### config.mk
export PLATFORM = asap7
export DESIGN_NAME = mem_copy_dma
export DESIGN_NICKNAME = d
export VERILOG_FILES = /design/src/rtl/mem_copy_dma_pkg.sv /design/src/rtl/mem_copy_dma_addr_gen.sv /design/src/rtl/mem_copy_dma.sv
export SDC_FILE = /design/constraint.sdc
export NUM_CORES = 1
export LEC_CHECK = 0
export ABC_AREA = 1
export BUFFER_PORTS_ARGS = -buffer_cell BUFx2_ASAP7_75t_R
export CORE_ASPECT_RATIO = 0.6
export CORE_MARGIN = 1
export CORE_UTILIZATION = 47
export CORNER = WC
export CTS_BUF_LIST = BUFx2_ASAP7_75t_R BUFx4_ASAP7_75t_R BUFx8_ASAP7_75t_R
export DETAILED_ROUTE_END_ITERATION = 6
export PLACE_DENSITY = 0.78
export SLEW_MARGIN = 15
export SYNTH_ARGS = -nofsm -noshare
export SYNTH_HDL_FRONTEND = slang
export SYNTH_SLANG_ARGS = --single-unit
### constraint.sdc
# times in ps, capacitances in fF
create_clock -name CLK -period 640 [get_ports CLK]
set_clock_uncertainty 10 [all_clocks]
set_input_delay 32 -clock CLK [delete_from_list [all_inputs] [get_ports CLK]]
set_output_delay 32 -clock CLK [all_outputs]
set_load 3 [all_outputs]
### src/rtl/mem_copy_dma_pkg.sv
// Shared definitions for the block-copy DMA: FSM state encodings and the
// memory opcodes it drives (SDW store opcode, DMA_IDLE_OP for non-writes).
package mem_copy_dma_pkg;

    typedef enum logic [1:0] {
        ST_IDLE  = 2'd0,
        ST_READ  = 2'd1,
        ST_WRITE = 2'd2,
        ST_DONE  = 2'd3
    } dma_state_e;

    // Store-data-word opcode understood by the data memory.
    localparam logic [5:0] SDW         = 6'h2B;
    // Opcode driven on every cycle that is not a write; must differ from SDW.
    localparam logic [5:0] DMA_IDLE_OP = 6'h00;

endpackage

### src/rtl/mem_copy_dma_addr_gen.sv
// dma_addr_gen: source/destination word addresses for word index i.
// Ascending: base + i. Descending: base + (len - 1 - i). All mod 256.
// Only the low 8 bits of len and i are needed: i < len <= 256, and
// len = 256 gives the same mod-256 offset as len = 0.
module dma_addr_gen (
    input  logic [7:0] src_base,
    input  logic [7:0] dst_base,
    input  logic [7:0] idx,
    input  logic [7:0] len_lo,
    input  logic       desc,
    output logic [7:0] src_addr,
    output logic [7:0] dst_addr
);

    logic [7:0] offset;

    // Word offset from the base addresses; len - 1 - i == len + ~i (mod 256).
    always_comb begin
        offset   = desc ? (len_lo + ~idx) : idx;
        src_addr = src_base + offset;
        dst_addr = dst_base + offset;
    end

endmodule

### src/rtl/mem_copy_dma.sv
// mem_copy_dma: copies len words from src to dst, one read cycle and one
// write cycle per word, with a one-cycle DONE pulse at the end.
// Optional macro DMA_MEMMOVE_EN: overlapping forward copies run descending
// so the source data is preserved.
module mem_copy_dma
    import mem_copy_dma_pkg::*;
(
    input  logic        CLK,
    input  logic        RST,
    input  logic        start,
    input  logic [7:0]  src,
    input  logic [7:0]  dst,
    input  logic [8:0]  len,
    output logic        busy,
    output logic        done,
    output logic [31:0] mem_addr,
    output logic [31:0] mem_wdata,
    output logic [5:0]  mem_opcode,
    input  logic [31:0] mem_rdata
);

    dma_state_e  state_q, state_d;
    logic [7:0]  src_q, src_d;
    logic [7:0]  dst_q, dst_d;
    logic [8:0]  len_q, len_d;
    logic [8:0]  idx_q, idx_d;
    logic [31:0] hold_q, hold_d;
    logic        desc_q, desc_d;

    logic        overlap;
    logic [7:0]  src_addr;
    logic [7:0]  dst_addr;

`ifdef DMA_MEMMOVE_EN
    // Forward overlap (9-bit, no wrap): copying upward would clobber source.
    always_comb begin
        overlap = ({1'b0, dst} > {1'b0, src}) && ({1'b0, dst} < ({1'b0, src} + len));
    end
`else
    // Every copy runs ascending.
    always_comb begin
        overlap = 1'b0;
    end
`endif

    dma_addr_gen u_addr_gen (
        .src_base (src_q),
        .dst_base (dst_q),
        .idx      (idx_q[7:0]),
        .len_lo   (len_q[7:0]),
        .desc     (desc_q),
        .src_addr (src_addr),
        .dst_addr (dst_addr)
    );

    // State and datapath registers; reset aborts any copy in flight.
    always_ff @(posedge CLK or posedge RST) begin
        if (RST) begin
            state_q <= ST_IDLE;
            src_q   <= '0;
            dst_q   <= '0;
            len_q   <= '0;
            idx_q   <= '0;
            hold_q  <= '0;
            desc_q  <= 1'b0;
        end else begin
            state_q <= state_d;
            src_q   <= src_d;
            dst_q   <= dst_d;
            len_q   <= len_d;
            idx_q   <= idx_d;
            hold_q  <= hold_d;
            desc_q  <= desc_d;
        end
    end

    // Next-state logic: start is only looked at in IDLE.
    always_comb begin
        state_d = state_q;
        src_d   = src_q;
        dst_d   = dst_q;
        len_d   = len_q;
        idx_d   = idx_q;
        hold_d  = hold_q;
        desc_d  = desc_q;
        case (state_q)
            ST_IDLE: begin
                if (start) begin
                    if (len != '0) begin
                        src_d   = src;
                        dst_d   = dst;
                        len_d   = len;
                        idx_d   = '0;
                        desc_d  = overlap;
                        state_d = ST_READ;
                    end else begin
                        state_d = ST_DONE;
                    end
                end
            end
            ST_READ: begin
                hold_d  = mem_rdata;
                state_d = ST_WRITE;
            end
            ST_WRITE: begin
                idx_d   = idx_q + 9'd1;
                state_d = (idx_d == len_q) ? ST_DONE : ST_READ;
            end
            ST_DONE: begin
                state_d = ST_IDLE;
            end
            default: begin
                state_d = ST_IDLE;
            end
        endcase
    end

    // Memory-side outputs decoded from state only, so reset drops SDW at once.
    always_comb begin
        mem_addr   = '0;
        mem_opcode = DMA_IDLE_OP;
        mem_wdata  = hold_q;
        busy       = (state_q != ST_IDLE);
        done       = (state_q == ST_DONE);
        case (state_q)
            ST_READ: begin
                mem_addr = {24'd0, src_addr};
            end
            ST_WRITE: begin
                mem_addr   = {24'd0, dst_addr};
                mem_opcode = SDW;
            end
            default: begin
                mem_addr = '0;
            end
        endcase
    end

endmodule

**After elaboration in Yosys (flattened, before gate mapping)**

Index checks and enable logic that the tools add are counted.

- Memory bits (read-only): 0
- Output and inout port bits: 72
- Memory bits (writable): 0
- Flip-flop bits (word level): 68
- Memories kept: 0
- Latch bits: 0

- Bitwise gates (word level): 0
- Reduce and logical (&&, ||, !) cells: 6
- $mul: 0
- Muxes and demuxes: 9
- Div/mod/pow operators: 0
- Eq/ne operators: 6
- Magnitude comparators: 0
- $add $sub $neg: 3
- Shift operators: 0

Operators by type and width:

| kind | count |
|---|---|
| 9-bit 2-to-1 mux | 2 |
| 9-bit one-hot mux with 2 select lines | 1 |
| 8-bit adder | 2 |
| 8-bit one-hot mux with 2 select lines | 1 |
| 9-bit by 1-bit adder with 9-bit output, second input constant | 1 |
| 9-bit == test | 1 |
| 9-bit nonzero test | 1 |
| 2-bit one-hot mux with 4 select lines | 1 |
| 2-bit 2-to-1 mux | 3 |
| 6-bit 2-to-1 mux | 1 |
| 3-bit AND reduction | 2 |
| 2-bit == test, second input constant | 2 |
| 2-bit != test, second input constant | 2 |
| 2-bit nonzero test | 2 |
| 2-bit by 1-bit == test with 1-bit output, second input constant | 1 |
| 2-bit zero test | 1 |

**Longest topological paths before layout**

Gate-level depths: netlist of run 1.

- Depth after elaboration: 4
- Mapped depth: 15

**By module**

Synthesis of run 1 repeated with hierarchy kept, for this count alone.

- Cells, all modules: 642
- Area, all modules: 76.735 um2

Modules (own cells, without submodules):

| module | area each (um2) | instances | cells an instance |
|---|---|---|---|
| mem_copy_dma | 54.996 | 1 | 423 |
| dma_addr_gen | 21.739 | 1 | 219 |

**Worst setup path before layout of run 1**

Ideal clock, no wire load.

- Path type: register -> output
- Start point: register state_q[1]
- End point: output port mem_addr[5]
- Data required time: 598.0 ps
- Path slack: 39.4 ps
- Buffers on the path: 2
- Cell stages (with the launch flop): 15
- Arrival time: 558.6 ps
- Cell sequence: DFFASRHQNx1 BUFx12f INVx8 NAND2x2 BUFx12f AO21x1 NOR2x1 FAx1 INVx1 FAx1 INVx1 NAND3x1 AOI21x1 OA21x2 OA21x2

- Cells in the longest elaborated chain, start to end: 2

RTL lines:

| what | line | RTL |
|---|---|---|
| from (decl) | mem_copy_dma.sv:22 | `dma_state_e state_q, state_d;` |
| from (signal assigned) | mem_copy_dma.sv:67 | `state_q <= state_d;` |
| 2-bit == test / 2-bit by 1-bit == test with 1-bit output (equally long branches) | mem_copy_dma.sv:125 | `case (state_q)` |
| 8-bit one-hot mux with 2 select lines * | mem_copy_dma.sv:125 |  |
| to (decl) | mem_copy_dma.sv:16 | `output logic [31:0] mem_addr,` |

Mark *: on every way between the ends. The rest lies on a longest branch, timed or not.

**Worst setup path in the final report of run 1**

Same ends and word-level chain as after synthesis.

==> key figures, run 1 <==
Critical path
  • Startpoint Class: register
  • Buf/Inv on CP: 4
  • Reg2Reg Setup Slack: about 120 ps
  • R2R Path Start: idx_q[0]
  • Delay-heaviest family, CP: flip-flops
  • R2R Path End: state_q[1]
  • Setup crit end kind: primary output
  • CP max stage cell: DFFASRHQNx1
  • Reg2Reg Depth: 11
  • Crit path kind: reg2out
  • CP peak stage delay: about 130 ps
  • Crit Path Max Fanout: 4
  • Critical Path, Cell by Cell: INVx8, AND3x1, AO21x1, NOR2x1, FAx1, INVx1, FAx1, INVx1, NAND3x1, AOI21x1, OA21x2, OA21x2, BUFx6f
  • Worst EP required: roughly 600 ps
  • Crit path arrival time: between 600 and 700 ps

Yosys
  • Sequential fraction of the synthesis area: roughly 44%
  • Ys flop type: DFFASRHQNx1
  • Synth warn: 1
  • Yosys reg bits: between 60 and 70
  • Syn Area/Cell: between 0.1 and 0.15 sq um
  • Fraction of registers with async set/reset: 100%
  • Cell variety after synth: 33
  • Netlist Area Pre-Place: roughly 59 sq um
  • Post-Syn Instances: 440

Detailed routing
  • Vias post-DR: 4701
  • M3 WL: ~630 um
  • Pre-Repair DR Iteration Count: 3
  • Post-DR wirelength/cell: approximately 1.7 um
  • DRC viols: 0
  • M4 wire length: between 150 and 200 um
  • Post-route ant nets: 0
  • Initial drt markers: 85
  • Vias per std cell: just under 6
  • Top Metal Used: M5
  • M2 Routed Length: approximately 460 um
  • DRT Wirelength: 1320 um

Clock network
  • CTS Buffer Depth: 2
  • Root Driver: BUFx4
  • CTS tree: built
  • Num Clock Sinks: 68
  • Skew-Pair Late Insertion Delay: ~90 ps
  • H-tree levels: 3
  • Clock slew at reported path FFs: 36 ps
  • Num CTS Buffers: 9

Cells and area
  • Layout area overhead: 34.8%
  • Non-filler cells, final: 792
  • Share of post-route cells with drive strength above 1: about two fifths
  • Nets: around 790
  • Antenna cells: 0
  • Final Instance Area: just under 80 sq um

Timing
  • Tcrit/Tclk final: 108%
  • Pins over their slew limit: 0
  • Worst slew pin tran: between 200 and 250 ps
  • Fmax: 1450 MHz
  • Final Setup Violations: 5
  • Normalized max-slew margin: a little under a third
  • Fin crit period: about 690 ps
  • Hold Fails Final Rpt: 0
  • Unrepaired setup endpoints after global routing: yes
  • Sum Neg Setup Slack: -214 ps
  • Setup ws final: -50.4 ps

Power and ir drop
  • PD cells: ~7800 nW/um^2
  • Combinational Power Share: 58.4%
  • Clock Power Share: between 10% and 20%
  • Switching Power: around 0.27 mW
  • Internal power: about 0.35 mW
  • Sw Share: 43.8%
  • Leak Pwr: about 750 nW
  • Sequential group share of total power: a little under a third
  • Peak VDD IR: roughly 2.3 mV

Run status
  • Status: finished with violations
  • Violated checks: negative setup slack

Job
  • Max-Cap Viols: 0

Place
  • Hpwl dp: around 970 um
  • Placed Instance Area: ~69 sq um
  • DP Cell Count: between 600 and 700
  • Gpl congestion: roughly 0.57
  • IO buf count: 105

Global routing
  • Total grt overflow: 0
  • Largest net degree at the start of global routing: between 60 and 70
  • Vias in the first global route: 4641
  • First-pass GRT wire length: roughly 2100 um
  • Total GRT Usage: around a tenth

Floorplan
  • Core box area: between 100 and 150 sq um
  • FP Rows: 31
  • Ports: 132
  • Initial Utilization: about half
  • Die width: 16.4 um
  • Die area: 175 sq um
  • Die Height: roughly 11 um

Min path
  • Min-Delay Path Class: in2async
==> registers in the layout, indices dropped and copies added (netlist names) <==
register,flops
mem_wdata,32
idx_q,9
len_q,9
dst_q,8
src_q,8
state_q,2
==> layer usage <==
metal  global-route usage [%]  up-vias
M3                       19.0      310
M5                       2.39        0
M1                          -     1819
M4                       4.26       93
M2                       20.6     2479
M6                          0        0
M7                          0        -
==> worst max-delay path by stage <==
stage	start	end	slack [ps]	depth (start not counted)
after detailed placement	state_q[1]	mem_addr[5]	15	13
after global placement	state_q[1]	mem_addr[5]	29	13
final	state_q[1]	mem_addr[5]	-50	13
after floorplan	state_q[1]	mem_addr[5]	39	14
after global routing	state_q[1]	mem_addr[7]	-80	14
after CTS	state_q[1]	mem_addr[7]	-51	14
==> layout make-up <==
class / count / area (sq um)
repair buffers: 230 / 17.1
well taps: 62 / 1.81
clock buffers: 10 / 1.09
multi-input cells: 252 / 25.7
clock inverters: 6 / 0.467
fillers: 625 / 40.9
flip-flops and latches: 68 / 25.8
tie cells: 94 / 4.11
inverters: 70 / 3.24
==> worst reg2reg max path, stage delays in order (launching register included) <==
cell and delay, ps:
DFFASRHQNx1 109, BUFx2 60, NOR2x2 40, NAND3x2 42, NOR2x1 36, NAND2x1 43, NAND2x1 30, NAND2x1 31
NOR2x1 23, NOR2x1 21, NAND3x1 21, AOI21x1 25
==> synthesized netlist by cell type, types with 2 or more instances <==
| cell | number | area (sq um) |
|---|---|---|
| AND2x2 | 5 | 0.437 |
| BUFx2 | 41 | 2.99 |
| FAx1 | 2 | 0.408 |
| NAND2x2 | 4 | 0.583 |
| NOR2x1 | 61 | 5.34 |
| OA21x2 | 18 | 1.84 |
| OAI21x1 | 14 | 1.63 |
| AND3x1 | 18 | 1.57 |
| AOI21x1 | 14 | 1.63 |
| AO22x1 | 6 | 0.787 |
| XOR2x2 | 8 | 1.28 |
| DFFASRHQNx1 | 68 | 25.8 |
| BUFx3 | 4 | 0.350 |
| BUFx12f | 2 | 0.525 |
| INVx1 | 67 | 2.93 |
| NOR3x1 | 5 | 0.802 |
| XNOR2x2 | 2 | 0.321 |
| NAND2x1 | 30 | 2.62 |
| NAND3x1 | 5 | 0.802 |
| AO21x1 | 53 | 4.64 |
==> layout by cell type, fill, tap and decap left out <==
cell / netlist / layout
BUFx3: 4 / 5
XNOR2x2: 2 / 2
NOR2x2: 1 / 1
NOR3x1: 5 / 5
INVx8: 1 / 1
INVx5: 0 / 1
MAJx2: 1 / 1
BUFx2: 41 / 221
AO22x1: 6 / 6
NAND3x2: 1 / 1
AND3x1: 18 / 18
INVx2: 1 / 2
AOI21x1: 14 / 14
XOR2x1: 1 / 1
INVx4: 0 / 1
AND2x2: 5 / 5
INVx3: 1 / 5
TIEHIx1: 1 / 68
BUFx4f: 0 / 1
TIELOx1: 1 / 26
NAND3x1: 5 / 5
OR2x2: 1 / 1
NAND2x2: 4 / 4
NAND2x1: 30 / 30
BUFx8: 0 / 1
OA21x2: 18 / 18
NOR2x1: 61 / 61
OAI21x1: 14 / 14
BUFx5: 0 / 1
INVx1: 67 / 66
AO21x1: 53 / 53
XOR2x2: 8 / 8
FAx1: 2 / 2
DFFASRHQNx1: 68 / 68
BUFx6f: 1 / 2
BUFx4: 0 / 9
OR5x1: 1 / 1
OR4x1: 1 / 1
==> cells by family (layout without fill, tap and decap cells) <==
family | count (synthesis) | count (layout) | synth area share (%)
other | 2 | 94 | 0.149
adders and majority gates | 3 | 3 | 0.917
DFF | 68 | 68 | 43.8
AOI/OAI and AO/OA | 105 | 105 | 17.9
and+or+nand+nor | 133 | 133 | 21.9
xor gates and xnor gates | 11 | 11 | 3.02
buffers and inverters | 118 | 316 | 12.3
==> power groups by stage <==
stage                     clock network [mW]  registers [mW]  logic (mW)
after CTS                             0.0653           0.192       0.357
after global placement                     0           0.194       0.334
after global routing                  0.0680           0.196       0.378
after floorplan                            0           0.188       0.286
after detailed placement                   0           0.194       0.339
final                                 0.0640           0.193       0.360
==> stage by stage <==
stage | setup WS [ps] | power, mW | hold WS, ps | util [%]
after detailed placement | 15.1 | 0.533 | 58.7 | 57.6
after global placement | 28.7 | 0.528 | 58.2 | 57.6
after floorplan | 39.4 | 0.474 | 29.0 | -
after CTS | -50.7 | 0.615 | 1.37 | 65.8
after global routing | -79.7 | 0.642 | 0.151 | 66.0
final | -50.4 | 0.617 | 3.92 | 66.0
==> timing repair <==
action	CTS	global route
hold endpoints to repair	106	0
endpoints found under the setup margin	5	5
pin swaps	8	7
gates cloned	0	0
setup buffers	7	2
hold buffers	105	0
gates resized for setup	8	0
Note: power is estimated with default switching activity, not from simulation.
==> run 2: changes to the inputs <==
--- a/config.mk
+++ b/config.mk
@@ -6,5 +6,4 @@
 export NUM_CORES = 1
 export LEC_CHECK = 0
-export ABC_AREA = 1
 export BUFFER_PORTS_ARGS = -buffer_cell BUFx2_ASAP7_75t_R
 export CORE_ASPECT_RATIO = 0.6
==> constraint.sdc (replaced) <==
# times in ps, capacitances in fF
create_clock -name CLK -period 640 [get_ports CLK]
set_clock_uncertainty 10 [all_clocks]
set_input_delay 64 -clock CLK [delete_from_list [all_inputs] [get_ports CLK]]
set_output_delay 64 -clock CLK [all_outputs]
set_load 3 [all_outputs]
==> key figures, run 2 <==
Run status
  • Status: finished with violations
  • Violated checks: negative setup slack

Power and ir drop
  • Clock Power Share: 11.5%
  • Sequential group share of total power: 30.7%
  • Design Power: 0.585 mW
  • Peak VDD IR: approximately 2.2 mV
  • Internal power: 0.358 mW
  • Switching Power: around 0.23 mW
  • PD cells: 7380 nW/um^2
  • Leak Pwr: 799 nW
  • Sw Share: around two fifths
  • Combinational Power Share: just under 60%

Yosys
  • Area contributors post-synth: DFFASRHQNx1, OA21x2, AO21x1
  • Fraction of registers with async set/reset: 100%
  • Largest area contributor in the netlist: DFFASRHQNx1
  • Ys flop type: DFFASRHQNx1
  • Cell variety after synth: 36
  • Synth warn: 1
  • Syn Area/Cell: about 0.14 sq um
  • Sequential fraction of the synthesis area: 42.3%
  • Most numerous cell in the Yosys netlist: OA21x2
  • Netlist Area Pre-Place: roughly 60 sq um
  • Commonest cells in the netlist: OA21x2, DFFASRHQNx1, BUFx2
  • Yosys reg bits: between 60 and 70
  • Post-Syn Instances: 450
  • Synth top area share: 42.3%

Clock network
  • CTS tree: built
  • CTS Buffer Depth: 2
  • Root Driver: BUFx4
  • Clock slew at reported path FFs: 36 ps
  • H-tree levels: 3
  • Num Clock Sinks: about 70
  • Skew-Pair Late Insertion Delay: between 90 and 100 ps
  • Num CTS Buffers: 9

Cells and area
  • Share of post-route cells with drive strength above 1: a little under half
  • Commonest non-fill, non-tap cell in the layout: BUFx2
  • Nets: ~750
  • Most frequent cells in the layout: BUFx2, OA21x2, DFFASRHQNx1, TIEHIx1, AO21x1
  • Antenna cells: 0
  • Layout area overhead: 30.1%
  • Non-filler cells, final: 758
  • Max reg flops: 32

Timing
  • Hold Fails Final Rpt: 0
  • Setup ws final: -130 ps
  • Unrepaired setup endpoints after global routing: yes
  • Pins over their slew limit: 0
  • Fmax: 1300 MHz
  • Tcrit/Tclk final: 120%
  • Final Setup Violations: 8
  • Normalized max-slew margin: 46.9%
  • Fin crit period: 770 ps
  • Worst slew pin tran: 170 ps

Job
  • Max-Cap Viols: 0

Place
  • Gpl congestion: 0.563
  • Hpwl dp: about 1000 um
  • IO buf count: 105
  • DP Cell Count: slightly below 700

Floorplan
  • Ports: ~130
  • Die width: 16.7 um
  • Core box area: between 100 and 150 sq um
  • Die Height: approximately 11 um
  • Die area: between 150 and 200 sq um
  • Initial Utilization: about half
  • FP Rows: 32

Global routing
  • First-pass GRT wire length: 2180 um
  • Total grt overflow: 0
  • Vias in the first global route: ~4600
  • Largest net degree at the start of global routing: 54
  • Total GRT Usage: about a tenth

Critical path
  • Crit path kind: reg2out
  • Startpoint Class: register
  • Worst EP required: 566 ps
  • Setup crit end kind: primary output
  • Crit path arrival time: 696 ps
  • Crit Path Max Fanout: 5

Detailed routing
  • Vias post-DR: approximately 5000
  • Initial drt markers: 130
  • DRT Wirelength: between 1000 and 1500 um
  • Vias per std cell: 6.53
  • Pre-Repair DR Iteration Count: 3
  • DRC viols: 0
  • Post-DR wirelength/cell: approximately 1.8 um
  • Post-route ant nets: 0

Min path
  • Min-Delay Path Class: in2reg
run 2: cell count changes after synthesis, moves of 7 or more:
cell,before,now
OA21x2,18,72
OR4x1,1,8
OR3x1,0,10
OAI21x1,14,6
XNOR2x2,2,13
OA211x2,0,7
BUFx2,41,54
AND4x1,0,8
AOI21x1,14,3
NOR2x1,61,9
INVx1,67,45
run 2: what timing repair did:
item | 4_1_cts | 5_1_grt
hold buffers | 58 | 2
setup buffers | 3 | 2
endpoints found under the hold margin | 58 | 7
endpoints found under the setup margin | 8 | 8
pin swaps | 10 | 4
resized for setup | 13 | 4
run 2: final timing paths:
path	depth (start not counted)	startpoint	slack, ps	endpoint
worst max-delay path	11	state_q[1]	-130	mem_addr[6]
worst min-delay path	3	mem_rdata[27]	16	mem_wdata[27]
worst max register to register	7	state_q[1]	128	idx_q[6]
worst min register to register	2	dst_q[6]	93	dst_q[6]
max in group asynchronous	6	RST	454	dst_q[5]
min in group asynchronous	4	RST	23	src_q[3]
run 2: critical path, cell delays in order (launching register included):
cell	delay (ps)
DFFASRHQNx1	123
INVx6	24
AND3x1	46
AOI211x1	26
FAx1	74
BUFx2	51
AND4x1	50
OR5x1	34
AND4x1	52
NOR3x1	26
OR5x1	62
BUFx3	35
run 2: cell type report:
type | instances | area, sq um
multi-input combinational | 273 | 28.5
clock inverter | 5 | 0.423
timing repair buffer | 196 | 15.3
inverter | 47 | 2.17
fill | 643 | 47.1
tie | 94 | 4.11
sequential | 68 | 25.8
clock buffer | 11 | 1.27
tap | 64 | 1.87
run 2: metal layers:
metal	routed length [um]	GRT usage (%)	share of wire, %
M7	0	0	0
M6	0	0	0
M5	61	2.24	4.4
M4	149	3.93	11
M3	629	17.8	45
M2	543	21.8	39
run 2: logic make-up after synthesis:
kind of cell    synth area share (%)
other cells                    0.143
simple gates                    16.1
compound gates                  24.9
buf+inv                         11.1
fa+ha+maj                      0.670
flops                           42.3
xor+xnor                        4.76
run 2: power groups by stage:
stage                     Sequential (mW)  Clock (mW)  Combinational [mW]
final                               0.180      0.0675               0.338
after global routing                0.182      0.0715               0.353
after CTS                           0.180      0.0683               0.335
after detailed placement            0.182           0               0.320
after global placement              0.182           0               0.316
after floorplan                     0.178           0               0.265
run 2: through the flow:
stage | hold slack (ps) | instance area, sq um | utilization (%) | setup slack [ps] | TNS [ps]
3_5_place_dp | 93.2 | 71.9 | 56.8 | -30.1 | -88.7
6_report | 15.8 | 79.3 | 62.8 | -130 | -649
2_1_floorplan | 68.8 | 65.5 | - | -41.6 | -95.7
5_1_grt | 9.61 | 79.3 | 62.8 | -155 | -831
3_3_place_gp | 92.5 | 71.9 | 56.8 | -18.5 | -46.8
4_1_cts | 13.5 | 78.4 | 62.0 | -129 | -637
==> run 3: changes to the inputs <==
- ABC_AREA: default -> 1
- SLEW_MARGIN: 15 -> 20
==> key figures, run 3 (synthesis gave the netlist of run 1 again) <==
Run status
  • Status: finished with violations
  • Violated checks: negative setup slack

Global routing
  • Total GRT Usage: a little under 9%
  • Total grt overflow: 0
  • First-pass GRT wire length: ~2000 um
  • Largest net degree at the start of global routing: between 60 and 70
  • Vias in the first global route: ~4300

Clock network
  • CTS Buffer Depth: 2
  • Root Driver: BUFx4
  • Clock slew at reported path FFs: about 30 ps
  • H-tree levels: 3
  • Num Clock Sinks: 68
  • CTS tree: built
  • Skew-Pair Late Insertion Delay: about 90 ps
  • Num CTS Buffers: 9

Critical path
  • Crit path arrival time: approximately 650 ps
  • R2R Path Start: idx_q[2]
  • Startpoint Class: register
  • Worst EP required: ~570 ps
  • R2R Path End: state_q[1]
  • Critical Path Source: state_q[1]
  • Reg2Reg Setup Slack: around 130 ps
  • Crit Path Max Fanout: 4
  • Crit path kind: reg2out
  • Reg2Reg Depth: 10
  • Setup crit end kind: primary output

Cells and area
  • Max reg flops: 32
  • Final Instance Area: 75.2 sq um
  • Multi-input logic area: between 20 and 30 sq um
  • Share of post-route cells with drive strength above 1: about a third
  • Antenna cells: 0
  • Commonest non-fill, non-tap cell in the layout: BUFx2
  • Filler Cells Inserted: approximately 640
  • Sequential standard cell area: approximately 26 sq um
  • Most frequent cells in the layout: BUFx2, DFFASRHQNx1, TIEHIx1
  • Nets: 727
  • Layout area overhead: 27.8%

Timing
  • Setup ws final: -85.4 ps
  • Tcrit/Tclk final: 113%
  • Worst slew pin tran: roughly 190 ps
  • Final Setup Violations: 5
  • Unrepaired setup endpoints after global routing: yes
  • Normalized max-slew margin: a little over two fifths
  • Fin crit period: ~730 ps
  • Hold Fails Final Rpt: 0
  • Fmax: 1380 MHz
  • Final hold slack: between 3 and 4 ps
  • Pins over their slew limit: 0
  • Sum Neg Setup Slack: -394 ps

Place
  • Hpwl dp: between 900 and 1000 um
  • Setup WS pre-CTS: -1.27 ps
  • IO buf count: roughly 110
  • Placed Instance Area: 69.4 sq um
  • Gpl congestion: ~0.58

Floorplan
  • Initial Utilization: about 49%
  • Die Height: ~11 um
  • Die area: about 180 sq um
  • Core box area: roughly 120 sq um
  • Die width: around 16 um
  • Ports: between 100 and 150
  • FP Rows: 31

Min path
  • Hold Crit Start: start
  • Hold path cells: 3
  • Worst Hold Path EP: state_q[1]
  • Min-Delay Path Class: in2reg

Detailed routing
  • Pre-Repair DR Iteration Count: 4
  • M3 WL: 575 um
  • Post-route ant nets: 0
  • Initial drt markers: 88
  • M4 wire length: around 150 um
  • M2 Routed Length: 460 um
  • Vias post-DR: ~4400
  • Post-DR wirelength/cell: roughly 1.7 um
  • Vias per std cell: just over 6
  • DRT Wirelength: 1250 um
  • DRC viols: 0
  • Top Metal Used: M5

Power and ir drop
  • PD cells: between 8000 and 9000 nW/um^2
  • Peak VDD IR: about 2.5 mV
  • Design Power: just over 0.6 mW
  • Clock Power Share: ~11%
  • Sw Share: between 40 and 50%
  • Internal power: 0.352 mW
  • Leak Pwr: 702 nW
  • Combinational Power Share: 57.3%
  • Sequential group share of total power: about a third
  • Switching Power: 0.262 mW

Job
  • Max-Cap Viols: 0
[run 3: how the worst max path moves through the flow]
stage                     depth (start not counted)          end  slack, ps
after CTS                                        14  mem_addr[7]        -83
after floorplan                                  14  mem_addr[5]          7
after detailed placement                         13  mem_addr[5]         -1
after global placement                           13  mem_addr[5]         13
final                                            14  mem_addr[7]        -85
after global routing                             14  mem_addr[7]       -112
[run 3: per-stage QoR]
step	cells	util, %
floorplan	532	-
finish	731	62.5
global route	731	62.5
detailed placement	663	57.7
CTS	728	62.3
global placement	663	57.7
[run 3: power groups by stage]
stage / Clock [mW] / Combinational, mW / Sequential, mW
2_1_floorplan: 0 / 0.286 / 0.188
3_3_place_gp: 0 / 0.336 / 0.194
3_5_place_dp: 0 / 0.340 / 0.194
4_1_cts: 0.0712 / 0.352 / 0.193
5_1_grt: 0.0738 / 0.370 / 0.196
6_report: 0.0700 / 0.352 / 0.193
[run 3: final cells by class]
type	instances	share of cell area (%)
clock buffer	14	2.25
clock inverter	1	0.0776
inverter	70	4.30
multi-input combinational	252	34.2
sequential	68	34.3
tap	62	2.40
tie	94	5.47
timing repair buffer	170	17.0
[run 3: layer usage]
metal | GRT usage (%) | vias to the layer above
M4 | 3.96 | 91
M3 | 17.0 | 306
M6 | 0 | 0
M1 | - | 1698
M2 | 20.4 | 2329
M7 | 0 | -
M5 | 2.73 | 0
[run 3: timing repair]
action / CTS / global route
pin swaps: 5 / 9
gates resized for setup: 5 / 2
setup buffers: 5 / 2
endpoints found under the setup margin: 6 / 6
hold buffers: 45 / 1
endpoints found under the hold margin: 45 / 2
[run 3: worst max-delay path: stages, from the launching register on]
cell         delay [ps]
DFFASRHQNx1         128
INVx8                22
AND3x1               38
AO21x1               31
NOR2x1               26
FAx1                 40
INVx1                34
FAx1                 46
INVx1                35
NAND3x1              35
AOI21x1              27
AOI21x1              25
NAND2x1              20
AOI21x1              20
BUFx3                37
